==> src/rtl/multdiv_pkg.sv <==
// Shared types and constants for the multicycle multiply/divide sequencer.
package multdiv_pkg;

    localparam int unsigned DEF_DATA_W = 32;
    localparam int unsigned CNT_W      = $clog2(DEF_DATA_W);

    localparam logic OP_MULT = 1'b0;
    localparam logic OP_DIV  = 1'b1;

    typedef enum logic [2:0] {
        IDLE,
        CHECK,
        RUN,
        FIX,
        DONE,
        DIVZ
    } state_t;

endpackage

==> src/rtl/multdiv_step.sv <==
// One combinational iteration: shift-add multiply or restoring divide on magnitudes.
module multdiv_step
    import multdiv_pkg::*;
#(
    parameter int unsigned DATA_W = DEF_DATA_W
) (
    input  logic [2*DATA_W-1:0] acc_in,
    input  logic [DATA_W-1:0]   opnd,
    input  logic                op,
    output logic [2*DATA_W-1:0] acc_out
);

    logic [DATA_W:0] sum;
    logic [DATA_W:0] rem_sh;
    logic [DATA_W:0] trial;

    always_comb begin
        // MULT: acc = {partial, multiplier}; carry of the add lands in the shifted-in top bit
        sum = {1'b0, acc_in[2*DATA_W-1:DATA_W]};
        if (acc_in[0]) begin
            sum = sum + {1'b0, opnd};
        end

        // DIV: acc = {remainder, dividend/quotient}; trial subtract on remainder shifted by one
        rem_sh = acc_in[2*DATA_W-1:DATA_W-1];
        trial  = rem_sh - {1'b0, opnd};

        if (op == OP_DIV) begin
            if (trial[DATA_W]) begin
                acc_out = {rem_sh[DATA_W-1:0], acc_in[DATA_W-2:0], 1'b0};
            end else begin
                acc_out = {trial[DATA_W-1:0], acc_in[DATA_W-2:0], 1'b1};
            end
        end else begin
            acc_out = {sum, acc_in[DATA_W-1:1]};
        end
    end

endmodule

==> src/rtl/mult_div_ctrl.sv <==
// Sequencer for the shared multicycle MULT/DIV unit; delivers HI/LO with strobes or a div0 pulse.
// Optional MULTDIV_UNSIGNED_EN adds op_unsigned for MULTU/DIVU.
module mult_div_ctrl
    import multdiv_pkg::*;
#(
    parameter int unsigned DATA_W = DEF_DATA_W
) (
    input  logic              clk,
    input  logic              reset,
    input  logic              start,
    input  logic              op_div,
`ifdef MULTDIV_UNSIGNED_EN
    input  logic              op_unsigned,
`endif
    input  logic [DATA_W-1:0] a_in,
    input  logic [DATA_W-1:0] b_in,
    output logic              busy,
    output logic              done,
    output logic              div0,
    output logic [DATA_W-1:0] hi_out,
    output logic [DATA_W-1:0] lo_out,
    output logic              hi_we,
    output logic              lo_we
);

    localparam int unsigned CW = (DATA_W > 1) ? $clog2(DATA_W) : 1;
    localparam logic [CW-1:0] CNT_LAST = CW'(DATA_W - 1);

    state_t state;
    state_t state_nxt;

    logic [CW-1:0]       cnt;
    logic [2*DATA_W-1:0] acc;
    logic [2*DATA_W-1:0] acc_step;
    logic [DATA_W-1:0]   opnd;
    logic                op_q;
    logic                sign_a;
    logic                sign_b;

    logic                uns;
    logic                sa_in;
    logic                sb_in;
    logic [DATA_W-1:0]   mag_a;
    logic [DATA_W-1:0]   mag_b;

    logic [2*DATA_W-1:0] prod;
    logic [DATA_W-1:0]   quo;
    logic [DATA_W-1:0]   rem;
    logic [DATA_W-1:0]   res_hi;
    logic [DATA_W-1:0]   res_lo;

`ifdef MULTDIV_UNSIGNED_EN
    assign uns = op_unsigned;
`else
    assign uns = 1'b0;
`endif

    always_comb begin
        sa_in = a_in[DATA_W-1] & ~uns;
        sb_in = b_in[DATA_W-1] & ~uns;
        mag_a = sa_in ? ('0 - a_in) : a_in;
        mag_b = sb_in ? ('0 - b_in) : b_in;
    end

    multdiv_step #(
        .DATA_W (DATA_W)
    ) u_step (
        .acc_in  (acc),
        .opnd    (opnd),
        .op      (op_q),
        .acc_out (acc_step)
    );

    always_ff @(posedge clk) begin
        if (reset) begin
            state <= IDLE;
        end else begin
            state <= state_nxt;
        end
    end

    always_comb begin
        state_nxt = state;
        busy      = 1'b1;
        done      = 1'b0;
        div0      = 1'b0;
        hi_we     = 1'b0;
        lo_we     = 1'b0;
        case (state)
            IDLE: begin
                busy = 1'b0;
                if (start) begin
                    state_nxt = CHECK;
                end
            end
            CHECK: begin
                if (op_q == OP_DIV && opnd == '0) begin
                    state_nxt = DIVZ;
                end else begin
                    state_nxt = RUN;
                end
            end
            RUN: begin
                if (cnt == CNT_LAST) begin
                    state_nxt = FIX;
                end
            end
            FIX: begin
                state_nxt = DONE;
            end
            DONE: begin
                done      = 1'b1;
                hi_we     = 1'b1;
                lo_we     = 1'b1;
                state_nxt = IDLE;
            end
            DIVZ: begin
                div0      = 1'b1;
                state_nxt = IDLE;
            end
            default: begin
                state_nxt = IDLE;
            end
        endcase
    end

    // Sign correction: quotient truncates toward zero, remainder follows the dividend
    always_comb begin
        prod = (sign_a ^ sign_b) ? ('0 - acc) : acc;
        quo  = acc[DATA_W-1:0];
        rem  = acc[2*DATA_W-1:DATA_W];
        if (op_q == OP_DIV) begin
            res_lo = (sign_a ^ sign_b) ? ('0 - quo) : quo;
            res_hi = sign_a ? ('0 - rem) : rem;
        end else begin
            res_hi = prod[2*DATA_W-1:DATA_W];
            res_lo = prod[DATA_W-1:0];
        end
    end

    always_ff @(posedge clk) begin
        if (reset) begin
            cnt    <= '0;
            acc    <= '0;
            opnd   <= '0;
            op_q   <= OP_MULT;
            sign_a <= 1'b0;
            sign_b <= 1'b0;
            hi_out <= '0;
            lo_out <= '0;
        end else begin
            case (state)
                IDLE: begin
                    if (start) begin
                        op_q   <= op_div;
                        sign_a <= sa_in;
                        sign_b <= sb_in;
                        if (op_div == OP_DIV) begin
                            acc  <= {{DATA_W{1'b0}}, mag_a};
                            opnd <= mag_b;
                        end else begin
                            acc  <= {{DATA_W{1'b0}}, mag_b};
                            opnd <= mag_a;
                        end
                    end
                end
                CHECK: begin
                    cnt <= '0;
                end
                RUN: begin
                    acc <= acc_step;
                    cnt <= cnt + 1'b1;
                end
                FIX: begin
                    hi_out <= res_hi;
                    lo_out <= res_lo;
                end
                default: begin
                end
            endcase
        end
    end

endmodule

==> config.mk <==
export PLATFORM = ihp-sg13g2
export DESIGN_NAME = mult_div_ctrl
export DESIGN_NICKNAME = d
export VERILOG_FILES = /design/src/rtl/multdiv_pkg.sv /design/src/rtl/multdiv_step.sv /design/src/rtl/mult_div_ctrl.sv
export SDC_FILE = /design/constraint.sdc
export NUM_CORES = 1
export LEC_CHECK = 0
export BUFFER_PORTS_ARGS = -buffer_cell sg13g2_buf_4
export CAP_MARGIN = 20
export CORE_ASPECT_RATIO = 0.9
export CORE_MARGIN = 20
export CORE_UTILIZATION = 56
export DETAILED_ROUTE_END_ITERATION = 10
export GPL_ROUTABILITY_DRIVEN = 0
export GPL_TIMING_DRIVEN = 0
export PLACE_DENSITY = 0.79
export SYNTH_ARGS = -nofsm -noshare
export SYNTH_HDL_FRONTEND = slang
export SYNTH_SLANG_ARGS = --single-unit
export TNS_END_PERCENT = 50
==> constraint.sdc <==
create_clock -name clk -period 3.45 [get_ports clk]
set_clock_uncertainty 0.1 [all_clocks]
set_input_delay 0.69 -clock clk [delete_from_list [all_inputs] [get_ports clk]]
set_output_delay 0.69 -clock clk [all_outputs]
set_load 0.05 [all_outputs]
; Yosys cells after proc, flatten, opt, wreduce, memory -nomap -nowiden
; Index checks and enable logic that the tools add are counted.
[totals]
reg_bits = 171
output_inout_bits = 69
wordCells = 56
[classes]
n_addsub = 8
eq_ne = 8
muxes = 22
n_bitwise = 1
reduce_logical = 8
[ops]
columns = operator, count
row1 = two-way mux 32 bit, 8
row2 = two-way mux 64 bit, 4
row3 = one-hot mux 64 bit (2 select lines), 1
row4 = "subtractor 1 x 32 -> 32 bit, first input constant", 4
row5 = "subtractor 1 x 64 -> 64 bit, first input constant", 1
row6 = adder 32 x 32 -> 33 bit, 1
row7 = two-way mux 33 bit, 1
row8 = subtractor 33 x 32 -> 33 bit, 1
row9 = zero test 32 bit, 1
row10 = one-hot mux 3 bit (4 select lines), 1
row11 = one-hot mux 5 bit (2 select lines), 1
row12 = two-way mux 3 bit, 3
row13 = "equality test 3 x 2 -> 1 bit, second input constant", 2
row14 = "equality test 3 bit, second input constant", 2
row15 = AND reduction 2 bit, 3
row16 = "adder 5 x 1 -> 5 bit, second input constant", 1
row17 = "equality test 5 bit, second input constant", 1
row18 = "!= test 2 bit, second input constant", 2
row19 = nonzero test 2 bit, 2
row20 = "equality test 3 x 1 -> 1 bit, second input constant", 1
row21 = zero test 3 bit, 1
row22 = two-way mux 1 bit, 3
row23 = logical AND 1 bit, 1
row24 = XOR 1 bit, 1

; Depth between registers and ports, before layout
; Gate-level depths: netlist of the first run.
[depth]
word_depth = 5
mapped_depth = 23
ltp_nobuf = 16

; Modules after synthesis
; From an unflattened synthesis of the first run, not the netlist that was laid out.
[unflattened]
cells_unflattened = 2249
area_unflattened_um2 = 29368.7
[modules_own_cells]
columns = module, n_inst, cells_each, area_per_inst_um2, seq_area_each_um2
row1 = mult_div_ctrl, 1, 1427, 20672.8, 8377.1
row2 = multdiv_step, 1, 822, 8695.9, 0.0

; Worst setup path before layout of the first run
; Ideal clock, no wire load.
[synth_path]
kind = input to register
startpoint = input a_in[0]
endpoint = register acc[31]
setup_ns = 0.122
arrival_ns = 3.110
required_ns = 3.228
setup_slack_ns = 0.117
cell_stages = 22
n_path_buf = 6
path_cell_list = buf_2 or4_1 buf_2 nor4_2 nand4_1 buf_1 nor4_2 nand2b_2 or4_1 buf_1 or3_1 buf_1 nor3_1 nand2b_1 or3_1 buf_1 nor3_1 nand3b_1 mux2_1 a221oi_1 a21oi_1 nor2_1
[synth_via]
elab_chain_len = 5
[synth_lines]
columns = element, line
row1 = "start, declared", mult_div_ctrl.sv:15  ; input logic [DATA_W-1:0] a_in,
row2 = subtractor 1 x 32 -> 32 bit, mult_div_ctrl.sv:61  ; mag_a = sa_in ? ('0 - a_in) : a_in;
row3 = two-way mux 32 bit, mult_div_ctrl.sv:61
row4 = two-way mux 32 bit, mult_div_ctrl.sv:158  ; if (op_div == OP_DIV) begin
row5 = two-way mux 64 bit, mult_div_ctrl.sv:154  ; if (start) begin
row6 = one-hot mux 64 bit (2 select lines), mult_div_ctrl.sv:152  ; case (state)
row7 = "end signal, assigned", mult_div_ctrl.sv:159  ; acc <= {{DATA_W{1'b0}}, mag_a};
row8 = "end signal, assigned", mult_div_ctrl.sv:162  ; acc <= {{DATA_W{1'b0}}, mag_b};
row9 = "end signal, assigned", mult_div_ctrl.sv:171  ; acc <= acc_step;
row10 = "end, declared", mult_div_ctrl.sv:33  ; logic [2*DATA_W-1:0] acc;
; No other way between the ends. The select of a mux whose other input is x is not followed.
; A chain may end at the register's enable or synchronous reset.

; Worst setup path in the final report of the first run
[layout_path]
startpoint = register acc[0]
endpoint = register hi_out[30]
[layout_via]
elab_chain_len = 3
[layout_lines]
columns = element, line
row1 = subtractor 1 x 64 -> 64 bit, mult_div_ctrl.sv:129  ; prod = (sign_a ^ sign_b) ? ('0 - acc) : acc;
row2 = two-way mux 64 bit, mult_div_ctrl.sv:129
row3 = two-way mux 32 bit, mult_div_ctrl.sv:132  ; if (op_q == OP_DIV) begin
row4 = "end signal, assigned", mult_div_ctrl.sv:175  ; hi_out <= res_hi;
row5 = "end, declared", mult_div_ctrl.sv:20  ; output logic [DATA_W-1:0] hi_out,
; No other way between the ends.

==> results of run 1 <==
per-stage QoR:
step,worst slack (ps),instances,power (mW),TNS (ps),cell area (sq um)
3_3_place_gp,-344.3,2451,4.530,-1491,30050
5_1_grt,-48.61,2708,7.136,-253.1,33420
6_report,110.5,2708,6.879,0,33420
4_1_cts,3.640,2690,6.781,0,32990
2_1_floorplan,117.3,2327,4.104,0,28250
3_5_place_dp,-494.8,2602,4.653,-13820,31140
flip-flops by register name, indices dropped and copies added, names as in the netlist:
signal  cells
acc        64
hi_out     32
lo_out     32
opnd       32
cnt         5
state       3
op_q        1
sign_a      1
sign_b      1
cells in the mapped netlist, drive strengths merged:
cell type	n
nand2	200
nor2	307
xnor2	184
a221oi	17
nor2b	35
a21o	17
o21ai	191
or4	8
and4	5
nand4	12
nand3	56
buf	274
tiehi	1
nor4	35
a21oi	205
dfrbpq	171
or3	15
inv	62
nor3	101
and2	38
nand3b	11
or2	35
nand2b	47
mux2	22
and3	5
a22oi	47
xor2	56
layer usage:
layer	track usage	share of wire	vias to the layer above
Metal5	0.002153	0.0055	-
Metal4	0.008254	0.072	19
Metal3	0.2405	0.47	857
Metal2	0.3193	0.45	7517
Metal1	-	-	8183
cells by family after synthesis:
group                  Yosys count  share of synthesized area
AND/OR/NAND/NOR                910                     0.2853
other                            1                  0.0002687
XOR/XNOR                       240                     0.1290
flip-flops                     171                     0.3101
buffers and inverters          336                    0.09115
AO/OA/AOI/OAI                  477                     0.1694
multiplexers                    22                    0.01478
timing repair:
item | in CTS | in global routing
setup buffers | 28 | 25
gates resized for setup | 20 | 54
pin swaps | 10 | 30
setup endpoints to repair | 35 | 46
where the power goes:
group / total, mW / internal, mW / switching (mW)
Sequential: 2.92 / 2.88 / 0.0395
Clock: 2.10 / 1.39 / 0.713
Combinational: 1.86 / 0.696 / 1.16
Total: 6.88 / 4.97 / 1.91
worst min-delay path: stages (launching register included):
cell and delay (ps):
sg13g2_dfrbpq_1 180, sg13g2_nand2_1 40, sg13g2_a21oi_1 60
final cells by class:
cell class              instances  area, sq um  area share
flip-flops and latches        171         8379      0.2507
multi-input cells            1649        16370      0.4900
clock inverters                11        59.88    0.001792
inverters                      62        344.7     0.01032
clock buffers                  49         1504     0.04501
plain buffers                 272         2143     0.06413
repair buffers                323         3371      0.1009
tie cells                     171         1241     0.03714
how the worst min path moves through the flow:
| stage | startpoint | end | slack (ps) | cells past startpoint |
|---|---|---|---|---|
| after floorplan | cnt[4] | cnt[4] | 200 | 2 |
| after global placement | lo_out[0] | lo_out[0] | 200 | 2 |
| after detailed placement | lo_out[20] | lo_out[20] | 200 | 2 |
| after CTS | lo_out[20] | lo_out[20] | 210 | 2 |
| after global routing | hi_out[3] | hi_out[3] | 230 | 2 |
| final | lo_out[0] | lo_out[0] | 210 | 2 |
==> tab_implementation.tex, run 1 <==
\begin{tabular}{lr}
\hline
Metric & Value \\
\hline
\multicolumn{2}{l}{\textbf{Worst setup path}} \\
Slowest cell delay on critical path & 250 ps \\
Flop2flop setup slack & 110 ps \\
Number of buffers and inverters on the critical path & 7 \\
Cell count of the worst reg-to-reg path & 23 \\
Critical path's slowest cell & sg13g2\_or4\_1 \\
End point of the critical path & hi\_out[30] \\
Family of cells with the greatest summed delay on the critical path & simple AND/OR/NAND/NOR gates \\
Crit path arrival time & 3490 ps \\
Req. time, crit path & 3600 ps \\
Number of stages on the worst setup path & 23 \\
Worst reg2reg path startpoint & acc[0] \\
Max Fanout on Critical Path & 8 \\
Launching element type of the critical path & register \\
Category of the worst setup path capture point & register \\
Critical path origin & acc[0] \\
List of cells traversed by the critical path & buf\_8, nor4\_2, and4\_1, buf\_8, nand4\_1, or4\_1, nor4\_2, nand4\_1, buf\_1, nor4\_2, and4\_2, a21oi\_2, buf\_4, buf\_4, or3\_1, buf\_4, or4\_1, buf\_4, nor4\_2, nor2\_1, xnor2\_1, nor2\_2, nor3\_1 \\
Capturing point of the worst reg2reg path & hi\_out[30] \\
Worst Path Class, Setup & register to register \\
\multicolumn{2}{l}{\textbf{Run status}} \\
Result of the run & complete, but fails checks \\
Violated checks & fanout limit \\
\multicolumn{2}{l}{\textbf{Final layout}} \\
Share of cells above drive strength 1 & 0.1034 \\
Commonest non-fill, non-tap cells in the layout & sg13g2\_buf\_1, sg13g2\_nor2\_1, sg13g2\_a21oi\_1, sg13g2\_nand2\_1, sg13g2\_o21ai\_1 \\
Filler cells & 2350 \\
Utilization after layout & 0.7091 \\
Nets@finish & 2767 \\
Layout overhead on the synthesized area & 23.70\% \\
Leading cell type in the layout, fill and taps excluded & sg13g2\_buf\_1 \\
Diodes inserted & 0 \\
\multicolumn{2}{l}{\textbf{Global route}} \\
Initial antenna violation count & 0 \\
Via count of the first global-routing pass & 15799 \\
Maximum number of pins on one net before global-route repair & 17 \\
Remaining global-route overflow & 0 \\
Wire length of the first global-routing pass & 110300 um \\
Aggregate global-route resource usage & 0.1406 \\
\multicolumn{2}{l}{\textbf{STA}} \\
Setup repair after global routing missed its margin & true \\
Number of endpoints failing setup at the final stage & 0 \\
Slew Viols, Final & 0 \\
Worst relative slew slack & 0.8628 \\
Slew at the pin closest to its max-slew limit & 344.0 ps \\
Hold violation total from the final report & 0 \\
Clock period minus final worst setup slack & 3340 ps \\
Max-fanout violation count & 1 \\
Worst Hold Slack & 207.6 ps \\
Share of the cycle needed by the critical path after routing & 0.9680 \\
Maximum achievable frequency & 299.4 MHz \\
\multicolumn{2}{l}{\textbf{CTS}} \\
Hold buffers post-CTS & 0 \\
Bufs on Longest Clock Path & 3 \\
Worst-skew pair later-pin latency & 380 ps \\
Clock root buffer & sg13g2\_buf\_8 \\
Number of sinks driven by the clock tree & between 150 and 200 \\
Clock-pin slew on the worst setup and hold paths & 30 ps \\
CTS tree & built \\
\# H-tree levels & 5 \\
Clock buffer count from CTS & 49 \\
\multicolumn{2}{l}{\textbf{Pwr}} \\
Pwr per Cell Area & between 200 and 250 nW/um\^{}2 \\
Leakage power & 1048 nW \\
Maximum ir drop on the vdd rail & 3933 uV \\
\multicolumn{2}{l}{\textbf{Floorplan}} \\
I/O pin count & 137 \\
Placeable core area & 47130 sq um \\
Standard-cell row count & 54 \\
Well Taps & 0 \\
Vertical extent of the die & 248.4 um \\
Total die area & 67430 sq um \\
Starting density of the core & 0.5732 \\
Die width & 271.5 um \\
\multicolumn{2}{l}{\textbf{Drt}} \\
DR WL/cell & 27.27 um \\
Routed length on Metal3 & between 30000 and 40000 um \\
Antenna Violating Nets Remaining & 0 \\
Sum of routed wire segments on Metal2 & between 30000 and 40000 um \\
Number of violations reported at the end of detailed-routing iteration 0 & between 1000 and 1500 \\
Detailed-routing iteration count for the pre-antenna-repair pass & 5 \\
Number of vias per cell & 6.121 \\
Final routed wirelength across all metal layers & 73840 um \\
Overall via count from detail\_route & 16576 \\
Routed Metal4 length & approximately 5300 um \\
DR DRC count & 0 \\
\multicolumn{2}{l}{\textbf{Synth}} \\
Fraction of synthesized cell area taken by the top area cell type & 0.3101 \\
Share of synthesized area occupied by flip-flops and latches & 0.3101 \\
Cell accounting for the most synthesized area & sg13g2\_dfrbpq\_1 \\
Yosys reg bits & 171 \\
Mean post-synth cell area & 12.52 sq um \\
Synthesized instance count & approximately 2200 \\
Mapped Area & 27010 sq um \\
Syn. warnings & 1 \\
Number of distinct library cells after synthesis & 36 \\
Synth area leaders & sg13g2\_dfrbpq\_1, sg13g2\_xnor2\_1, sg13g2\_nor2\_1 \\
\multicolumn{2}{l}{\textbf{Worst hold path}} \\
Hold crit path type & register to register \\
\multicolumn{2}{l}{\textbf{Job}} \\
Max-cap violations & 0 \\
\multicolumn{2}{l}{\textbf{Placed design}} \\
Quantity of I/O buffers inserted on ports & roughly 120 \\
DP HPWL & between 50000 and 60000 um \\
\hline
\end{tabular}
Note: power is estimated with default switching activity, not from simulation.
==> run 2: changes to the inputs <==
--- a/config.mk
+++ b/config.mk
@@ -13,7 +13,7 @@
 export DETAILED_ROUTE_END_ITERATION = 10
 export GPL_ROUTABILITY_DRIVEN = 0
 export GPL_TIMING_DRIVEN = 0
-export PLACE_DENSITY = 0.79
+export PLACE_DENSITY_LB_ADDON = 0.2
 export SYNTH_ARGS = -nofsm -noshare
 export SYNTH_HDL_FRONTEND = slang
 export SYNTH_SLANG_ARGS = --single-unit
==> tab_implementation.tex, run 2 (synthesis results as in run 1) <==
\begin{tabular}{lr}
\hline
Metric & Value \\
\hline
\multicolumn{2}{l}{\textbf{Worst setup path}} \\
Crit path arrival time & 3520 ps \\
Category of the worst setup path capture point & register \\
Max Fanout on Critical Path & 5 \\
Flop2flop setup slack & $\sim$160 ps \\
Worst Path Class, Setup & input port to register \\
Launching element type of the critical path & input port \\
Req. time, crit path & 3600 ps \\
\multicolumn{2}{l}{\textbf{Floorplan}} \\
I/O pin count & 137 \\
Die width & 271.5 um \\
Placeable core area & 47130 sq um \\
Standard-cell row count & between 50 and 60 \\
Total die area & just under 70000 sq um \\
Starting density of the core & 0.5732 \\
Well Taps & 0 \\
Vertical extent of the die & 248.4 um \\
\multicolumn{2}{l}{\textbf{Drt}} \\
Antenna Violating Nets Remaining & 0 \\
DR DRC count & 0 \\
Detailed-routing iteration count for the pre-antenna-repair pass & 5 \\
Overall via count from detail\_route & 16580 \\
Number of vias per cell & around 6.2 \\
DR WL/cell & 27.55 um \\
Number of violations reported at the end of detailed-routing iteration 0 & 1281 \\
Final routed wirelength across all metal layers & approximately 74000 um \\
\multicolumn{2}{l}{\textbf{STA}} \\
Clock period minus final worst setup slack & 3368 ps \\
Hold violation total from the final report & 0 \\
Final setup TNS & 0 ps \\
Maximum achievable frequency & 296.9 MHz \\
Slew Viols, Final & 0 \\
Max-fanout violation count & 1 \\
Number of endpoints failing setup at the final stage & 0 \\
Worst relative slew slack & 0.8512 \\
Share of the cycle needed by the critical path after routing & 0.9762 \\
Slew at the pin closest to its max-slew limit & around 370 ps \\
\multicolumn{2}{l}{\textbf{Pwr}} \\
Maximum ir drop on the vdd rail & 4523 uV \\
Power Total & 6.848 mW \\
Leakage power & approximately 1100 nW \\
Pwr per Cell Area & just over 200 nW/um\^{}2 \\
\multicolumn{2}{l}{\textbf{Global route}} \\
Wire length of the first global-routing pass & $\sim$110000 um \\
Highest-utilization routing layer at the global route stage & Metal2 \\
Metal3 Track Usage GR & 0.2453 \\
Metal2 track demand over resource in global routing & 0.3197 \\
Maximum number of pins on one net before global-route repair & 17 \\
Via count of the first global-routing pass & 15902 \\
Aggregate global-route resource usage & 0.1413 \\
Initial antenna violation count & 0 \\
Metal4 track demand over resource in global routing & 0.007742 \\
Remaining global-route overflow & 0 \\
\multicolumn{2}{l}{\textbf{CTS}} \\
Clock root buffer & sg13g2\_buf\_8 \\
Worst-skew pair later-pin latency & around 380 ps \\
Hold buffers post-CTS & 0 \\
\# H-tree levels & 5 \\
CTS tree & built \\
Bufs on Longest Clock Path & 3 \\
Number of sinks driven by the clock tree & about 170 \\
Clock-pin slew on the worst setup and hold paths & 30 ps \\
Clock buffer count from CTS & 49 \\
\multicolumn{2}{l}{\textbf{Final layout}} \\
Diodes inserted & 0 \\
Flip-flop count of the largest register, all copies and words added & 64 \\
Leading cell type in the layout, fill and taps excluded & sg13g2\_buf\_1 \\
Nets@finish & 2745 \\
Layout overhead on the synthesized area & 23.04\% \\
Commonest non-fill, non-tap cells in the layout & sg13g2\_buf\_1, sg13g2\_nor2\_1, sg13g2\_a21oi\_1, sg13g2\_nand2\_1, sg13g2\_o21ai\_1 \\
Share of cells above drive strength 1 & 0.1005 \\
Register with the highest flop count & acc \\
\multicolumn{2}{l}{\textbf{Run status}} \\
Violated checks & fanout limit \\
Result of the run & complete, but fails checks \\
\multicolumn{2}{l}{\textbf{Placed design}} \\
Quantity of I/O buffers inserted on ports & 124 \\
DP HPWL & 59640 um \\
\multicolumn{2}{l}{\textbf{Job}} \\
Max-cap violations & 0 \\
\multicolumn{2}{l}{\textbf{Worst hold path}} \\
Hold crit path type & register to register \\
\hline
\end{tabular}
-- run 2: cell count changes in the layout (fill, tap and decap cells not counted) --
cell	previous run	this run
sg13g2_dfrbpq_1	170	171
sg13g2_buf_4	135	136
sg13g2_nor2_2	8	4
sg13g2_buf_2	38	34
sg13g2_dfrbpq_2	1	0
sg13g2_inv_2	4	1
sg13g2_nor2_1	299	303
sg13g2_inv_1	69	71
sg13g2_inv_4	0	1
sg13g2_buf_1	413	394
-- run 2: critical path, cell delays in order --
cell and delay [ps]:
sg13g2_buf_4 70, sg13g2_or4_1 200, sg13g2_buf_2 100, sg13g2_nor4_2 180, sg13g2_nand4_1 140, sg13g2_buf_2 130
sg13g2_nor4_2 210, sg13g2_nand2b_1 130, sg13g2_or4_1 180, sg13g2_buf_1 100, sg13g2_nor3_2 100, sg13g2_nand2b_1 110
sg13g2_or3_1 150, sg13g2_buf_1 90, sg13g2_or3_1 140, sg13g2_buf_1 100, sg13g2_nor3_2 90, sg13g2_nand3b_1 140
sg13g2_mux2_2 200, sg13g2_a221oi_1 160, sg13g2_a21oi_1 70, sg13g2_nor2_1 60
-- run 2: where the power goes --
part	total, mW	internal [mW]	switching (mW)
combinational	1.83	0.671	1.16
clock	2.10	1.39	0.711
sequential	2.92	2.88	0.0381
total	6.85	4.94	1.91
-- run 2: per-stage QoR --
step | instance area [sq um] | setup slack (ps) | utilization | std cells | hold WS [ps]
detailed placement | 31140 | -380.5 | 0.6609 | 2602 | 200.2
finish | 33240 | 82.07 | 0.7053 | 2686 | 206.3
floorplan | 28250 | 117.3 | - | 2327 | 203.7
global placement | 30050 | -318.8 | 0.6376 | 2451 | 198.5
CTS | 32820 | -6.824 | 0.6964 | 2667 | 208.2
global route | 33240 | -7.780 | 0.7053 | 2686 | 234.6
-- run 2: cell type report --
cell class | instances | area (sq um)
sequential | 171 | 8377
clock buffer | 49 | 1504
tie | 171 | 1241
fill | 2352 | 13890
buffer | 271 | 2126
timing repair buffer | 302 | 3228
clock inverter | 11 | 59.88
inverter | 62 | 344.7
multi-input combinational | 1649 | 16360
-- run 2: routing by layer --
| layer | vias up | routed length, um |
|---|---|---|
| Metal5 | - | 220 |
| Metal1 | 8138 | - |
| Metal2 | 7484 | 32680 |
| Metal3 | 929 | 35270 |
| Metal4 | 29 | 5838 |
-- run 2: repair_timing --
item                       in CTS  in global routing
pin swaps                       5                 25
setup buffers                   5                 22
cloned                          0                  0
gates resized for setup        16                 53
setup endpoints to repair      35                 46
-- run 2: path summary, 6_finish.rpt --
path / startpoint / endpoint / cells past startpoint
setup / recovery: b_in[0] / acc[31] / 22
hold / removal: lo_out[10] / lo_out[10] / 2
setup reg to reg: acc[1] / hi_out[31] / 21
hold reg to reg: lo_out[10] / lo_out[10] / 2
==> run 3: changes to the inputs <==
--- a/config.mk
+++ b/config.mk
@@ -5,13 +5,13 @@
 export SDC_FILE = /design/constraint.sdc
 export NUM_CORES = 1
 export LEC_CHECK = 0
+export ABC_AREA = 1
 export BUFFER_PORTS_ARGS = -buffer_cell sg13g2_buf_4
 export CAP_MARGIN = 20
 export CORE_ASPECT_RATIO = 0.9
 export CORE_MARGIN = 20
 export CORE_UTILIZATION = 56
 export DETAILED_ROUTE_END_ITERATION = 10
-export GPL_ROUTABILITY_DRIVEN = 0
 export GPL_TIMING_DRIVEN = 0
 export PLACE_DENSITY_LB_ADDON = 0.2
 export SYNTH_ARGS = -nofsm -noshare
==> tab_implementation.tex, run 3 <==
\begin{tabular}{lr}
\hline
Metric & Value \\
\hline
\multicolumn{2}{l}{\textbf{CTS}} \\
Bufs on Longest Clock Path & 3 \\
Worst-skew pair later-pin latency & around 400 ps \\
Clock root buffer & sg13g2\_buf\_8 \\
Hold buffers post-CTS & 0 \\
CTS tree & built \\
\# H-tree levels & 5 \\
Clock buffer count from CTS & 49 \\
Clock-pin slew on the worst setup and hold paths & 40 ps \\
Number of sinks driven by the clock tree & about 170 \\
\multicolumn{2}{l}{\textbf{STA}} \\
Worst relative slew slack & 0.8202 \\
Slew Viols, Final & 0 \\
Slew at the pin closest to its max-slew limit & roughly 450 ps \\
Min setup slack post-route & -1062 ps \\
Number of endpoints failing setup at the final stage & 80 \\
Max-fanout violation count & 1 \\
Maximum achievable frequency & 221.7 MHz \\
Final setup TNS & -60700 ps \\
Hold violation total from the final report & 0 \\
Setup repair after global routing missed its margin & true \\
Clock period minus final worst setup slack & 4512 ps \\
Share of the cycle needed by the critical path after routing & 1.308 \\
\multicolumn{2}{l}{\textbf{Run status}} \\
Result of the run & complete, but fails checks \\
Violated checks & fanout limit, setup timing \\
\multicolumn{2}{l}{\textbf{Drt}} \\
DR DRC count & 0 \\
Overall via count from detail\_route & $\sim$21000 \\
Detailed-routing iteration count for the pre-antenna-repair pass & 6 \\
DR WL/cell & 34.13 um \\
Routed Metal4 length & 20290 um \\
Number of vias per cell & 6.874 \\
Final routed wirelength across all metal layers & $\sim$100000 um \\
Number of violations reported at the end of detailed-routing iteration 0 & 2741 \\
Sum of routed wire segments on Metal2 & between 30000 and 40000 um \\
Antenna Violating Nets Remaining & 0 \\
Routed length on Metal3 & 41190 um \\
\multicolumn{2}{l}{\textbf{Placed design}} \\
Quantity of I/O buffers inserted on ports & around 130 \\
Setup slack at placement & -1136 ps \\
Last weighted congestion value of the routability-driven placer & 0.5397 \\
DP HPWL & 66240 um \\
\multicolumn{2}{l}{\textbf{Pwr}} \\
Pwr per Cell Area & around 380 nW/um\^{}2 \\
Leakage power & roughly 900 nW \\
Share of total power consumed by net switching & 0.4194 \\
Clock network power share & 0.158 \\
Proportion of power drawn by combinational gates & 0.605 \\
Flop pwr share & 0.238 \\
Total net switching power & 5.750 mW \\
Maximum ir drop on the vdd rail & 8334 uV \\
Int Power & 7.961 mW \\
\multicolumn{2}{l}{\textbf{Final layout}} \\
Layout overhead on the synthesized area & 37.75\% \\
Diodes inserted & 0 \\
Commonest non-fill, non-tap cells in the layout & sg13g2\_buf\_1, sg13g2\_nand2\_1, sg13g2\_a21oi\_1, sg13g2\_o21ai\_1, sg13g2\_inv\_1 \\
Nets@finish & 3112 \\
Flip-flop count of the largest register, all copies and words added & 64 \\
Leading cell type in the layout, fill and taps excluded & sg13g2\_buf\_1 \\
Share of cells above drive strength 1 & 0.1661 \\
Register with the highest flop count & acc \\
\multicolumn{2}{l}{\textbf{Worst setup path}} \\
Critical path's slowest cell & sg13g2\_dfrbpq\_2 \\
Slowest cell delay on critical path & 200 ps \\
Launching element type of the critical path & register \\
Max Fanout on Critical Path & 8 \\
Crit path arrival time & 4670 ps \\
Category of the worst setup path capture point & register \\
Req. time, crit path & about 3600 ps \\
Worst Path Class, Setup & register to register \\
Cell type with the highest occurrence count on the critical path & sg13g2\_nand2\_2 \\
\multicolumn{2}{l}{\textbf{Synth}} \\
Most frequent cell after synthesis & sg13g2\_nand2\_1 \\
Cell accounting for the most synthesized area & sg13g2\_dfrbpq\_1 \\
Synthesized instance count & 2137 \\
Syn. warnings & 1 \\
Dominant synthesized flop cell & sg13g2\_dfrbpq\_1 \\
Mapped Area & between 20000 and 30000 sq um \\
Number of distinct library cells after synthesis & 38 \\
Fraction of synthesized cell area taken by the top area cell type & 0.3168 \\
Synth area leaders & sg13g2\_dfrbpq\_1, sg13g2\_nand2\_1, sg13g2\_a21oi\_1 \\
Mean post-synth cell area & 12.38 sq um \\
Share of synthesized area occupied by flip-flops and latches & 0.3168 \\
Yosys reg bits & 171 \\
Cell types with the highest counts after synthesis & sg13g2\_nand2\_1, sg13g2\_a21oi\_1, sg13g2\_o21ai\_1 \\
\multicolumn{2}{l}{\textbf{Floorplan}} \\
Die width & 269.1 um \\
Vertical extent of the die & roughly 250 um \\
Standard-cell row count & 53 \\
Total die area & 66240 sq um \\
Placeable core area & 45770 sq um \\
Well Taps & 0 \\
I/O pin count & 137 \\
Starting density of the core & 0.5778 \\
\multicolumn{2}{l}{\textbf{Job}} \\
Max-cap violations & 0 \\
\multicolumn{2}{l}{\textbf{Global route}} \\
Maximum number of pins on one net before global-route repair & 17 \\
Aggregate global-route resource usage & 0.1975 \\
Wire length of the first global-routing pass & 147600 um \\
Remaining global-route overflow & 0 \\
Via count of the first global-routing pass & around 19000 \\
Initial antenna violation count & 0 \\
\multicolumn{2}{l}{\textbf{Worst hold path}} \\
Hold crit path type & register to register \\
\hline
\end{tabular}
run 3: cell types whose count changed after synthesis, moves of 23 or more:
cell,change
sg13g2_a21oi_1,+35
sg13g2_or2_1,-33
sg13g2_nand2_1,+201
sg13g2_nor3_1,-78
sg13g2_and2_1,-37
sg13g2_inv_1,+121
sg13g2_a221oi_1,+34
sg13g2_nor2_1,-114
sg13g2_xnor2_1,-61
sg13g2_buf_1,-106
sg13g2_nand2_2,+23
run 3: logic make-up after synthesis:
logic type | synth area share
AND/OR/NAND/NOR | 0.2628
AO/OA/AOI/OAI | 0.2064
buffers and inverters | 0.1265
flip-flops | 0.3168
XOR/XNOR | 0.08727
other | 0.0002744
run 3: power by group through the flow:
stage / clock, mW / combinational, mW / sequential (mW)
finish: 2.16 / 8.29 / 3.26
global route: 2.23 / 8.67 / 3.27
CTS: 2.11 / 6.98 / 3.24
detailed placement: 0 / 5.02 / 3.26
global placement: 0 / 4.63 / 3.25
floorplan: 0 / 3.21 / 3.38
run 3: per-stage QoR:
stage | util | area [sq um] | cells | power (mW) | hold slack (ps)
global placement | 0.6492 | 29710 | 2440 | 7.879 | 194.8
global route | 0.7959 | 36430 | 3053 | 14.17 | 248.5
detailed placement | 0.6683 | 30590 | 2561 | 8.279 | 213.4
CTS | 0.7930 | 36300 | 3099 | 12.33 | 219.6
finish | 0.7959 | 36430 | 3053 | 13.71 | 212.7
floorplan | - | 27780 | 2307 | 6.595 | 177.4
run 3: repair_timing:
| action | CTS | global route |
|---|---|---|
| setup endpoints to repair | 74 | 89 |
| setup buffers | 519 | 130 |
| gates resized for setup | 118 | 84 |
| pin swaps | 49 | 73 |
run 3: routing by layer:
layer   global-route usage  share of wire  vias to the layer above
Metal4             0.07375           0.19                      463
Metal1                   -              -                     8762
Metal5             0.01313          0.041                        -
Metal3              0.2922           0.40                     2613
Metal2              0.4319           0.37                     9148
run 3: worst max-delay path: cells and delay by family, from the launching register on:
family	cells	cell delay, ps
and+or+nand+nor	35	2970
buffers and inverters	9	730
AOI/OAI and AO/OA	3	350
DFF	1	200
run 3: final timing paths:
path	depth (start not counted)	to	slack (ps)	startpoint
worst max-delay path	47	acc[40]	-1060	acc[31]
worst min-delay path	1	cnt[0]	210	cnt[0]
worst max register to register	47	acc[40]	-1060	acc[31]
worst min register to register	1	cnt[0]	210	cnt[0]
run 3: area by class of cell:
| type | instances | area [sq um] |
|---|---|---|
| clock buffers | 49 | 1504 |
| multi-input cells | 1561 | 15130 |
| clock inverters | 11 | 59.88 |
| inverters | 210 | 1346 |
| tie cells | 171 | 1241 |
| fillers | 1811 | 9341 |
| plain buffers | 191 | 2161 |
| repair buffers | 689 | 6597 |
| flip-flops and latches | 171 | 8390 |
